===== config.mk =====
export PLATFORM = asap7
export DESIGN_NAME = req_arbiter
export DESIGN_NICKNAME = d
export VERILOG_FILES = /design/src/rtl/req_arbiter.sv
export SDC_FILE = /design/constraint.sdc
export NUM_CORES = 1
export LEC_CHECK = 0
export BUFFER_PORTS_ARGS = -buffer_cell BUFx2_ASAP7_75t_R
export CAP_MARGIN = 40
export CORE_UTILIZATION = 50
export CORNER = BC
export DETAILED_ROUTE_END_ITERATION = 6
export PLACE_DENSITY_LB_ADDON = 0.08
export SLEW_MARGIN = 10
export SYNTH_ARGS = -nofsm -noshare
export SYNTH_HDL_FRONTEND = slang
export SYNTH_SLANG_ARGS = --single-unit

===== constraint.sdc =====
# times in ps, capacitances in fF
create_clock -name clk -period 200 [get_ports clk]
set_input_delay 40 -clock clk [delete_from_list [all_inputs] [get_ports clk]]
set_output_delay 40 -clock clk [all_outputs]
set_load 2 [all_outputs]

===== src/rtl/req_arbiter.sv =====
// req_arbiter: a 4-requester arbiter built around a three-state FSM (IDLE, GRANT, RELEASE).
// Each grant is held for at most MAX_HOLD cycles. When the hold limit revokes a grant,
// the block raises a one-cycle timeout pulse.
// Optional build macro: ARB_ROUND_ROBIN_EN.
//   - Defined: round-robin selection, searching upward from the requester after the last winner.
//   - Undefined: fixed priority, where bit 3 wins.
module req_arbiter #(
  parameter int unsigned MAX_HOLD = 8
) (
  input  logic       clk,
  input  logic       rst_n,
  input  logic       enable,
  input  logic [3:0] req,
  input  logic       done,
  output logic [3:0] gnt,
  output logic [1:0] gnt_id,
  output logic       gnt_valid,
  output logic       busy,
  output logic       timeout
);

  localparam logic [1:0] S_IDLE  = 2'd0;
  localparam logic [1:0] S_GRANT = 2'd1;
  localparam logic [1:0] S_REL   = 2'd2;

  logic [1:0] state;
  logic [7:0] hold_cnt;
  logic [1:0] win_id;
  logic       withdraw, hold_lim, grant_exit, to_exit;

`ifdef ARB_ROUND_ROBIN_EN
  logic [1:0] last_id;

  // Round-robin winner: the first set bit searching upward from last_id+1.
  // The loop runs from the back of the search order to the front, so the
  // earliest set bit is the final assignment and wins.
  always_comb begin
    win_id = 2'd0;
    for (int i = 4; i >= 1; i--)
      if (req[last_id + 2'(i)]) win_id = last_id + 2'(i);
  end
`else
  // Fixed-priority winner: the highest set bit overrides the lower ones.
  always_comb begin
    win_id = 2'd0;
    for (int i = 0; i < 4; i++)
      if (req[i]) win_id = 2'(i);
  end
`endif

  // Exit conditions for GRANT.
  // The hold-limit exit counts as a timeout only when done is low and the
  // requester has not withdrawn on the same edge.
  always_comb begin
    withdraw   = ~req[gnt_id];
    hold_lim   = (hold_cnt == 8'(MAX_HOLD - 1));
    grant_exit = done | withdraw | hold_lim;
    to_exit    = hold_lim & ~done & ~withdraw;
  end

  assign gnt_valid = |gnt;
  assign busy      = (state != S_IDLE);

  // FSM with registered grant outputs; reset clears the grant immediately, with no RELEASE.
  always_ff @(posedge clk or negedge rst_n) begin
    if (!rst_n) begin
      state    <= S_IDLE;
      gnt      <= 4'b0;
      gnt_id   <= 2'd0;
      hold_cnt <= 8'd0;
      timeout  <= 1'b0;
`ifdef ARB_ROUND_ROBIN_EN
      last_id  <= 2'd3;
`endif
    end else begin
      case (state)
        S_IDLE: begin
          timeout <= 1'b0;
          if (enable && (req != 4'b0)) begin
            state    <= S_GRANT;
            gnt      <= 4'b1 << win_id;
            gnt_id   <= win_id;
            hold_cnt <= 8'd0;
          end
        end
        S_GRANT: begin
          if (grant_exit) begin
            state   <= S_REL;
            gnt     <= 4'b0;
            timeout <= to_exit;
`ifdef ARB_ROUND_ROBIN_EN
            last_id <= gnt_id;
`endif
          end else begin
            hold_cnt <= hold_cnt + 8'd1;
          end
        end
        S_REL: begin
          state   <= S_IDLE;
          timeout <= 1'b0;
        end
        default: begin
          state   <= S_IDLE;
          gnt     <= 4'b0;
          timeout <= 1'b0;
        end
      endcase
    end
  end

endmodule


# After elaboration in Yosys (flattened, before gate mapping)
# Index checks and enable logic that the tools add are counted.
[totals] rom_bits=0 n_memories=0 mem_bits_rw=0 out_inout_bits=9 register_bits=17 latch_bits=0
[op_classes] reduce_logical=10 n_mux=16 n_div=0 magnitude_cmp=1 n_eq_ne=6 bitwise_logic=7 add_sub_neg=1 multipliers=0 shift=1
[op_table] operator="8-bit two-way mux" count=2
[op_table] operator="8-bit one-hot mux with 2 select lines" count=1
[op_table] operator="4-bit one-hot mux with 3 select lines" count=1
[op_table] operator="8-bit by 1-bit adder with 8-bit output, second input constant" count=1
[op_table] operator="8-bit by 3-bit == test with 1-bit output, second input constant" count=1
[op_table] operator="2-bit two-way mux" count=4
[op_table] operator="4-bit two-way mux" count=2
[op_table] operator="2-bit != test, second input constant" count=3
[op_table] operator="3-bit AND reduction" count=2
[op_table] operator="1-bit two-way mux" count=4
[op_table] operator="2-bit one-hot mux with 2 select lines" count=1
[op_table] operator="2-bit AND reduction" count=2
[op_table] operator="2-bit nonzero test" count=2
[op_table] operator="4-bit nonzero test" count=1
[op_table] operator="4-bit OR reduction" count=1
[op_table] operator="1-bit by 2-bit << shifter with 4-bit output, first input constant" count=1
[op_table] operator="2-bit by 3-bit less-than comparator with 1-bit output, second input constant" count=1
[op_table] operator="1-bit NOT" count=3
[op_table] operator="1-bit bitwise AND" count=2
[op_table] operator="1-bit binary-select mux with 2-bit select" count=1
[op_table] operator="2-bit by 1-bit == test with 1-bit output, second input constant" count=1
[op_table] operator="2-bit == test, second input constant" count=1
[op_table] operator="2-bit zero test" count=1
[op_table] operator="1-bit bitwise OR" count=2
[op_table] operator="1-bit logical AND" count=1

# Longest topological paths before layout
# Gate-level depths: netlist (run 1).
[depth] depth_word=7 ltp_mapped=8 depth_no_buf=6

# Worst setup path after synthesis (run 1)
# No wires, ideal clock.
[synth_timing] kind="reg-to-reg" start="reg gnt_id[0]" end="reg hold_cnt[3]" arrival_time_ps=169.1 required_time_ps=184.5 setup_slack_ps=15.4 setup_time_ps=15.5 stages_incl_launch_ff=7 cell_sequence="DFFASRHQNx1 -> NAND2x1 -> OA211x2 -> OR3x1 -> BUFx6f -> OR4x2 -> AOI22x1"
[synth_between] elab_chain_cells=7
[synth_lines] element="from (decl)" line_no="16" rtl="output logic [1:0] gnt_id,"
[synth_lines] element="from (signal assigned)" line_no="82" rtl="gnt_id <= win_id;"
[synth_lines] element="1-bit binary-select mux with 2-bit select" line_no="55" rtl="withdraw = ~req[gnt_id];"
[synth_lines] element="1-bit two-way mux (not written as such)" line_no="55"
[synth_lines] element="1-bit NOT" line_no="55"
[synth_lines] element="1-bit bitwise OR (2 in series)" line_no="57" rtl="grant_exit = done | withdraw | hold_lim;"
[synth_lines] element="2-bit != test (no line)"
[synth_lines] element="3-bit AND reduction (no line)"
[synth_lines] element="to (signal assigned)" line_no="95" rtl="hold_cnt <= hold_cnt + 8'd1;"
[synth_lines] element="to (decl)" line_no="27" rtl="logic [7:0] hold_cnt;"
# Every way passes these cells. The select of a mux whose other input is x is not followed.
# A chain may end at the register's enable or synchronous reset.

# Worst setup path after layout (run 1)
[layout_timing] start="reg gnt_id[0]" end="reg hold_cnt[1]"
# Same word-level chain as after synthesis.

==> results.sh, run 1 <==
export IMPL_peakVddDrop_mv=14.1
export IMPL_period_minus_slack_ps=189
export IMPL_netlist_instances=112
export IMPL_post_route_cell_area_um2=19.2
export IMPL_firstDrtPassIters=4
export IMPL_cts_tree="done"
export IMPL_synthSimpleGateAreaFrac_pct=26.5
export IMPL_dpl_cell_area_um2=18.8
export IMPL_critPathArrivalTime_ps=220
export IMPL_wl_um=287
export IMPL_htree_levels=1
export IMPL_worstPathMaxFanout=10
export IMPL_worst_pin_slew_ps=55.6
export IMPL_initial_utilization_pct=51.5
export IMPL_max_freq_mhz=5290
export IMPL_fillers=167
export IMPL_status="complete, no violations"
export IMPL_fp_dieH_um=7.54
export IMPL_fin_crit_sh_pct=94.5
export IMPL_port_buffers=16
export IMPL_path_cells="NAND2x1 -> OA211x2 -> OR3x2 -> OA21x2 -> AO221x2"
export IMPL_crit_type="flip-flop to flip-flop"
export IMPL_power_density_nw_per_um2=31300
export IMPL_p_leak_nw=9.87
export IMPL_dpl_hpwl_um=224
export IMPL_synth_ff_type="DFFASRHQNx1"
export IMPL_fin_setup_tns_ps=0
export IMPL_synth_cell_types=30
export IMPL_slowest_delay_ps=56
export IMPL_startpoint_type="flip-flop"
export IMPL_cts_made_buffers=3
export IMPL_yosysWarnings=1
export IMPL_crit_family="compound AO/OA/AOI/OAI gates"
export IMPL_synth_fa_ha_area_share_pct=0
export IMPL_syn2layout_area_growth_pct=25.6
export IMPL_route_detailed_drc=0
export IMPL_clock_skew_ps=3.18
export IMPL_wire_per_inst_um=1.48
export IMPL_gp_congestion=0.476
export IMPL_cts_buffer_depth=2
export IMPL_grt_pass1_wl_um=477
export IMPL_postCtsSetupBuffers=0
export IMPL_core_area_um2=29.7
export IMPL_cts_root_buf="BUFx2"
export IMPL_slew_headroom_pct=82.6
export IMPL_num_antenna_cells=0
export IMPL_yosys_area_share_xor_xnor_pct=0
export IMPL_rows=20
export IMPL_synth_compound_area_share_pct=22.3
export IMPL_final_layout_size_suffix_gt1_share_pct=39.0
export IMPL_grt_pass1_vias=1135
export IMPL_synth_comb_area_leader="simple AND/OR/NAND/NOR gates"
export IMPL_ys_ff_latch=17
export IMPL_dieArea_um2=56.8
export IMPL_io_pins=17
export IMPL_cts_sinks=17
export IMPL_via_per_inst=6.13
export IMPL_crit_path_end_kind="flip-flop"
export IMPL_rsz0062_at_grt="no"
export IMPL_cts_hold_buf=0
export IMPL_async_flop_share_pct=100
export IMPL_syn_area_um2=15.3
export IMPL_fp_dieW_um=7.54
export IMPL_clkLatencyLatePin_ps=34
export IMPL_min_path_type="input port to asynchronous set/reset pin"
export IMPL_final_nets=163
export IMPL_grt_max_degree=18
export IMPL_r2r_slack_ps=11
export IMPL_vias=1189
export IMPL_final_cells=194
export IMPL_track_usage_pct=6.34
export IMPL_cts_clk_slew_worst_paths_ps=24
export IMPL_yosysSeqAreaShare_pct=42.1
export IMPL_maxCapViolCount=0
export IMPL_overflow=0
export IMPL_cp_slowest_cell="DFFASRHQNx1"
export IMPL_hold_viol=0
export IMPL_finalSetupViolCount=0
export IMPL_finalMaxSlewViolations=0
export IMPL_required_ps=231
export IMPL_drt_iter0_drc=26
export IMPL_dp_cells=190
export IMPL_ant_nets=0
export IMPL_crit_buf_inv=0
export IMPL_avgSynthCellArea_um2=0.137
==> synth_stat cells, types with 5 or more instances <==
master | instances | area (um2)
OR3x1 | 5 | 0.437
NAND2x1 | 7 | 0.612
AND3x1 | 5 | 0.437
AO21x1 | 5 | 0.437
OA21x2 | 5 | 0.510
AND2x2 | 5 | 0.437
INVx1 | 16 | 0.700
OA211x2 | 9 | 1.05
DFFASRHQNx1 | 17 | 6.44
NOR2x1 | 6 | 0.525
==> timing repair <==
action                                  in CTS  in global routing
endpoints found under the setup margin       0                  4
endpoints found under the hold margin        0                  0
gates resized for setup                      0                  1
==> layer usage <==
layer	wire length, um	global-route usage (%)	vias to the layer above
M1	-	-	461
M2	105	13.3	635
M3	147	13.9	80
M4	27	1.73	13
M5	7	1.69	0
M6	0	0	0
M7	0	0	-
==> flip-flops by register name, indices dropped and copies added (netlist names) <==
register,cells
gnt,4
gnt_id,2
hold_cnt,8
state,2
timeout,1
==> kinds of logic after synthesis <==
| group | count (synthesis) |
|---|---|
| buf+inv | 23 |
| flops | 17 |
| simple gates | 42 |
| other cells | 1 |
| compound gates | 29 |
==> layout make-up <==
cell class                 instances  area [um2]  share of cell area [%]
multi-input combinational         71        7.48                    38.9
sequential                        17        6.44                    33.5
timing repair buffer              26        2.04                    10.6
tap                               40        1.17                    6.06
inverter                          19       0.919                    4.77
tie                               17       0.744                    3.86
clock buffer                       4       0.452                    2.35
==> worst reg2reg max path: cells and delay by family (launching register included) <==
family / cells / stage delay [ps]
AO/OA/AOI/OAI: 3 / 86
flip-flops: 1 / 56
AND/OR/NAND/NOR: 2 / 44
==> power by group <==
group          switching (mW)  internal (mW)  total, mW  leakage (nW)
Clock                  0.0429         0.0540     0.0970         0.359
Combinational           0.167          0.148      0.315          7.70
Sequential             0.0351          0.155      0.190          1.81
Total                   0.245          0.357      0.602          9.87
==> placed cells by master (no fill, tap or decap), types with 2 or more instances in the layout <==
| master | instances |
|---|---|
| TIEHIx1 | 17 |
| OR3x1 | 4 |
| BUFx2 | 19 |
| AND4x2 | 2 |
| OA211x2 | 9 |
| NOR2x1 | 6 |
| NAND2x1 | 7 |
| AND3x1 | 5 |
| AND4x1 | 3 |
| AO21x1 | 5 |
| OA21x2 | 5 |
| DFFASRHQNx1 | 17 |
| OR4x1 | 3 |
| AO221x2 | 3 |
| INVx1 | 16 |
| AND2x2 | 5 |
| AND5x1 | 2 |
| BUFx3 | 10 |
| AOI22x1 | 2 |
| AOI21x1 | 3 |
==> path summary, 6_finish.rpt <==
path                       startpoint          end  cells past startpoint
min reg2reg                    gnt[0]       gnt[0]                      1
min in group clk               req[3]    gnt_id[0]                      4
max in group asynchronous       rst_n  hold_cnt[5]                      1
max                         gnt_id[0]  hold_cnt[1]                      5
max reg2reg                 gnt_id[0]  hold_cnt[1]                      5
min                             rst_n       gnt[2]                      1
==> stage by stage <==
stage	total power, mW	setup WS (ps)	hold slack (ps)	utilization (%)
2_1_floorplan	0.437	15.4	23.1	-
3_3_place_gp	0.506	8.40	42.0	63.1
3_5_place_dp	0.508	7.57	42.8	63.1
6_report	0.602	10.9	9.04	64.7
4_1_cts	0.603	4.53	10.8	64.7
5_1_grt	0.621	6.25	9.53	64.7
Note: power is estimated with default switching activity, not from simulation.
==> run 2: changes to the inputs <==
--- a/config.mk
+++ b/config.mk
@@ -5,11 +5,12 @@
 export SDC_FILE = /design/constraint.sdc
 export NUM_CORES = 1
 export LEC_CHECK = 0
-export BUFFER_PORTS_ARGS = -buffer_cell BUFx2_ASAP7_75t_R
 export CAP_MARGIN = 40
 export CORE_UTILIZATION = 50
 export CORNER = BC
+export CTS_BUF_LIST = BUFx4_ASAP7_75t_R BUFx8_ASAP7_75t_R BUFx16f_ASAP7_75t_R
 export DETAILED_ROUTE_END_ITERATION = 6
+export DONT_BUFFER_PORTS = 1
 export PLACE_DENSITY_LB_ADDON = 0.08
 export SLEW_MARGIN = 10
 export SYNTH_ARGS = -nofsm -noshare
==> results.sh, run 2 (synthesis gave the netlist of run 1 again) <==
export IMPL_firstDrtPassIters=2
export IMPL_drt_iter0_drc=22
export IMPL_cp_depth=5
export IMPL_peakVddDrop_mv=14.5
export IMPL_final_layout_size_suffix_gt1_share_pct=31.4
export IMPL_crit_end="hold_cnt[7]"
export IMPL_rr_worst_depth=5
export IMPL_crit_family="compound AO/OA/AOI/OAI gates"
export IMPL_layout_common_cells="DFFASRHQNx1, TIEHIx1, INVx1"
export IMPL_cts_buffer_depth=2
export IMPL_wire_per_inst_um=1.63
export IMPL_required_ps=235
export IMPL_largest_reg_flops=8
export IMPL_wl_m4_um=26
export IMPL_via_per_inst=6.37
export IMPL_io_pins=17
export IMPL_port_buffers=0
export IMPL_cts_sinks=17
export IMPL_grt_pass1_vias=1019
export IMPL_status="complete, no violations"
export IMPL_grt_pass1_wl_um=467
export IMPL_rr_endpoint="hold_cnt[7]"
export IMPL_dp_cells=172
export IMPL_htree_levels=1
export IMPL_fillers=176
export IMPL_clkLatencyLatePin_ps=38
export IMPL_wl_um=288
export IMPL_dr_wl_m3_um=146
export IMPL_track_usage_pct=6.31
export IMPL_cts_clk_slew_worst_paths_ps=15
export IMPL_cp_slowest_cell="DFFASRHQNx1"
export IMPL_fin_crit_sh_pct=93.6
export IMPL_startpoint_type="flip-flop"
export IMPL_regMostFlops="hold_cnt"
export IMPL_core_area_um2=29.7
export IMPL_maxCapViolCount=0
export IMPL_power_density_nw_per_um2=30800
export IMPL_finalSetupViolCount=0
export IMPL_wirelength_m2_um=106
export IMPL_fp_dieH_um=7.54
export IMPL_path_cells="NAND2x1 -> OA211x2 -> OR3x2 -> OA21x2 -> AO221x2"
export IMPL_clock_skew_ps=1.89
export IMPL_max_freq_mhz=5340
export IMPL_r2r_start="gnt_id[0]"
export IMPL_fp_dieW_um=7.54
export IMPL_gp_congestion=0.478
export IMPL_post_route_util_pct=60.1
export IMPL_critPathArrivalTime_ps=222
export IMPL_worst_pin_slew_ps=57.4
export IMPL_r2r_slack_ps=13
export IMPL_min_path_type="input port to asynchronous set/reset pin"
export IMPL_crit_path_end_kind="flip-flop"
export IMPL_vias=1127
export IMPL_fin_setup_tns_ps=0
export IMPL_num_antenna_cells=0
export IMPL_rsz0062_at_grt="no"
export IMPL_crit_buf_inv=0
export IMPL_grt_max_degree=18
export IMPL_slowest_delay_ps=54
export IMPL_syn2layout_area_growth_pct=16.7
export IMPL_worstPathMaxFanout=10
export IMPL_final_nets=146
export IMPL_finalMaxSlewViolations=0
export IMPL_period_minus_slack_ps=187
export IMPL_dpl_hpwl_um=216
export IMPL_critical_path_startpoint="gnt_id[0]"
export IMPL_initial_utilization_pct=51.5
export IMPL_largestRegisters="hold_cnt x8, gnt x4"
export IMPL_cts_root_buf="BUFx4"
export IMPL_slew_headroom_pct=82.1
export IMPL_rows=20
export IMPL_overflow=0
export IMPL_cts_made_buffers=3
export IMPL_p_leak_nw=8.90
export IMPL_cts_tree="done"
export IMPL_route_detailed_drc=0
export IMPL_final_cells=177
export IMPL_ant_nets=0
export IMPL_hold_viol=0
export IMPL_crit_type="flip-flop to flip-flop"
export IMPL_dieArea_um2=56.8
[run 2: final cells by class]
class / instances / area, um2 / share of cell area [%]
multi-input combinational: 71 / 7.48 / 41.8
sequential: 17 / 6.44 / 36.0
tap: 40 / 1.17 / 6.52
inverter: 19 / 0.919 / 5.13
timing repair buffer: 9 / 0.773 / 4.32
tie: 17 / 0.744 / 4.16
clock buffer: 3 / 0.306 / 1.71
clock inverter: 1 / 0.0583 / 0.326
[run 2: what timing repair did]
action / in CTS / in global routing
setup endpoints to repair: 0 / 3
setup buffers: 0 / 0
hold buffers: 1 / 0
hold endpoints to repair: 17 / 0
resized for setup: 0 / 1
[run 2: worst min-delay path by stage]
stage,startpoint,endpoint,slack (ps)
after CTS,rst_n,gnt[2],8
after floorplan,rst_n,gnt[0],23
final,rst_n,gnt[2],7
after detailed placement,rst_n,gnt[2],23
after global routing,rst_n,gnt[2],6
after global placement,rst_n,gnt[3],23
[run 2: worst reg2reg max path, stage by stage, from the launching register on]
cell         delay (ps)
DFFASRHQNx1          54
NAND2x1               8
OA211x2              29
OR3x2                36
OA21x2               30
AO221x2              28
[run 2: metrics by stage]
step                total power [mW]  setup slack (ps)  hold WS, ps  cell area [um2]
detailed placement             0.470              8.29         23.4             17.4
global route                   0.572              6.97         6.29             17.9
global placement               0.468              10.4         23.4             17.4
finish                         0.551              12.7         6.68             17.9
floorplan                      0.437              15.4         23.1             16.0
CTS                            0.553              6.03         7.66             17.9
[run 2: metal layers]
metal,part of all wire (%),GRT usage (%),vias to the layer above
M2,37,14.2,618
M1,-,-,427
M4,9.0,2.08,12
M6,0,0,0
M5,3.1,2.06,0
M7,0,0,-
M3,51,12.5,70
[run 2: power by group]
part | total [mW] | switching (mW) | internal (mW)
Sequential | 0.191 | 0.0355 | 0.156
Clock | 0.0789 | 0.0413 | 0.0376
Combinational | 0.281 | 0.158 | 0.122
==> run 3: changes to the inputs <==
--- a/config.mk
+++ b/config.mk
@@ -6,6 +6,7 @@
 export NUM_CORES = 1
 export LEC_CHECK = 0
 export CAP_MARGIN = 40
+export CORE_ASPECT_RATIO = 0.9
 export CORE_UTILIZATION = 50
 export CORNER = BC
 export CTS_BUF_LIST = BUFx4_ASAP7_75t_R BUFx8_ASAP7_75t_R BUFx16f_ASAP7_75t_R
==> results.sh, run 3 (synthesis gave the netlist of run 1 again) <==
export IMPL_ant_nets=0
export IMPL_cp_slowest_cell="DFFASRHQNx1"
export IMPL_layout_common_cells="DFFASRHQNx1, TIEHIx1, INVx1"
export IMPL_cts_buffer_depth=2
export IMPL_pwr_share_clk_pct=14.7
export IMPL_track_usage_pct=6.63
export IMPL_crit_type="flip-flop to flip-flop"
export IMPL_worst_pin_slew_ps=52.2
export IMPL_via_per_inst=6.45
export IMPL_core_area_um2=29.6
export IMPL_largest_reg_flops=8
export IMPL_rows=19
export IMPL_cts_tree="done"
export IMPL_route_detailed_drc=0
export IMPL_p_leak_nw=8.60
export IMPL_critical_path_startpoint="gnt_id[0]"
export IMPL_initial_utilization_pct=51.7
export IMPL_htree_levels=1
export IMPL_drt_iter0_drc=44
export IMPL_num_antenna_cells=0
export IMPL_crit_path_end_kind="flip-flop"
export IMPL_cts_root_buf="BUFx4"
export IMPL_p_sw_share_pct=42.9
export IMPL_io_pins=17
export IMPL_path_cells="NAND2x1 -> OA211x2 -> OR3x1 -> OA21x2 -> AO221x2"
export IMPL_grt_pass1_wl_um=453
export IMPL_wl_um=274
export IMPL_finalSetupViolCount=0
export IMPL_final_cells=173
export IMPL_rsz0062_at_grt="no"
export IMPL_worstPathMaxFanout=10
export IMPL_r2r_start="gnt_id[0]"
export IMPL_fp_dieW_um=7.84
export IMPL_startpoint_type="flip-flop"
export IMPL_dpl_hpwl_um=219
export IMPL_slew_headroom_pct=83.7
export IMPL_fin_ws_ps=5.76
export IMPL_min_path_type="input port to asynchronous set/reset pin"
export IMPL_critPathArrivalTime_ps=229
export IMPL_gp_congestion=0.473
export IMPL_power_density_nw_per_um2=30800
export IMPL_regMostFlops="hold_cnt"
export IMPL_final_nets=144
export IMPL_fin_setup_tns_ps=0
export IMPL_p_comb_share_pct=50.2
export IMPL_cts_sinks=17
export IMPL_status="complete, no violations"
export IMPL_overflow=0
export IMPL_dieArea_um2=56.8
export IMPL_hold_viol=0
export IMPL_required_ps=234
export IMPL_fin_crit_sh_pct=97.1
export IMPL_clock_skew_ps=1.89
export IMPL_fp_dieH_um=7.25
export IMPL_max_freq_mhz=5150
export IMPL_port_buffers=0
export IMPL_clkLatencyLatePin_ps=38
export IMPL_finalMaxSlewViolations=0
export IMPL_post_route_util_pct=59.5
export IMPL_peakVddDrop_mv=12.7
export IMPL_p_sw_uw=233
export IMPL_cts_made_buffers=3
export IMPL_firstDrtPassIters=2
export IMPL_grt_pass1_vias=1003
export IMPL_pre_cts_ws_ps=8.87
export IMPL_final_layout_size_suffix_gt1_share_pct=29.6
export IMPL_p_seq_share_pct=35.1
export IMPL_grt_max_degree=18
export IMPL_postCtsSetupBuffers=0
export IMPL_fillers=165
export IMPL_largestRegisters="hold_cnt x8, gnt x4"
export IMPL_internal_power_uw=311
export IMPL_slowest_delay_ps=54
export IMPL_maxCapViolCount=0
export IMPL_wire_per_inst_um=1.58
export IMPL_dp_cells=168
export IMPL_vias=1115
export IMPL_period_minus_slack_ps=194
export IMPL_syn2layout_area_growth_pct=15.1
export IMPL_cts_clk_slew_worst_paths_ps=16
==> run 3: cell count changes in the layout (fill, tap and decap cells not counted) <==
cell / previous run / this run
OR3x1: 4 / 5
BUFx3: 8 / 6
OR3x2: 1 / 0
==> run 3: critical path: cells and delay by family (launching register included) <==
kind | cells | cell delay (ps)
flip-flops | 1 | 54
AND/OR/NAND/NOR | 2 | 47
AO/OA/AOI/OAI | 3 | 88
==> run 3: layout make-up <==
| cell class | count | area, um2 | share of cell area (%) |
|---|---|---|---|
| Multi-Input combinational cell | 71 | 7.46 | 42.3 |
| Sequential cell | 17 | 6.44 | 36.5 |
| Tap cell | 38 | 1.11 | 6.28 |
| Inverter | 19 | 0.919 | 5.21 |
| Tie cell | 17 | 0.744 | 4.21 |
| Timing Repair Buffer | 7 | 0.598 | 3.39 |
| Clock buffer | 3 | 0.306 | 1.74 |
| Clock inverter | 1 | 0.0583 | 0.331 |
==> run 3: metrics by stage <==
stage	power, mW	hold WS (ps)	area [um2]
after floorplan	0.437	23.1	16.0
after detailed placement	0.465	23.4	17.2
after CTS	0.547	7.04	17.6
after global placement	0.462	23.5	17.2
after global routing	0.567	6.92	17.6
final	0.544	6.27	17.6
==> run 3: what timing repair did <==
action | CTS | global route
hold buffers | 1 | 0
hold endpoints to repair | 17 | 0
resized for setup | 0 | 0
==> run 3: final timing paths <==
check | endpoint | cells past startpoint | slack, ps
min reg2reg | gnt[0] | 1 | 43
max in group asynchronous | gnt_id[1] | 1 | 183
min in group clk | gnt_id[0] | 2 | 12
min | hold_cnt[4] | 1 | 6
max reg2reg | hold_cnt[7] | 5 | 6
max | hold_cnt[7] | 5 | 6
==> run 3: power by group through the flow <==
stage	sequential (mW)	combinational (mW)	clock, mW
2_1_floorplan	0.192	0.245	0
3_3_place_gp	0.193	0.269	0
3_5_place_dp	0.194	0.271	0
4_1_cts	0.191	0.274	0.0818
5_1_grt	0.194	0.287	0.0859
6_report	0.191	0.273	0.0799
==> run 3: metal layers <==
metal / vias to the layer above / wire length (um) / GRT usage (%)
M1: 423 / - / -
M2: 619 / 103 / 14.9
M3: 57 / 130 / 12.5
M4: 16 / 25 / 1.87
M5: 0 / 15 / 3.53
M6: 0 / 0 / 0
M7: - / 0 / 0
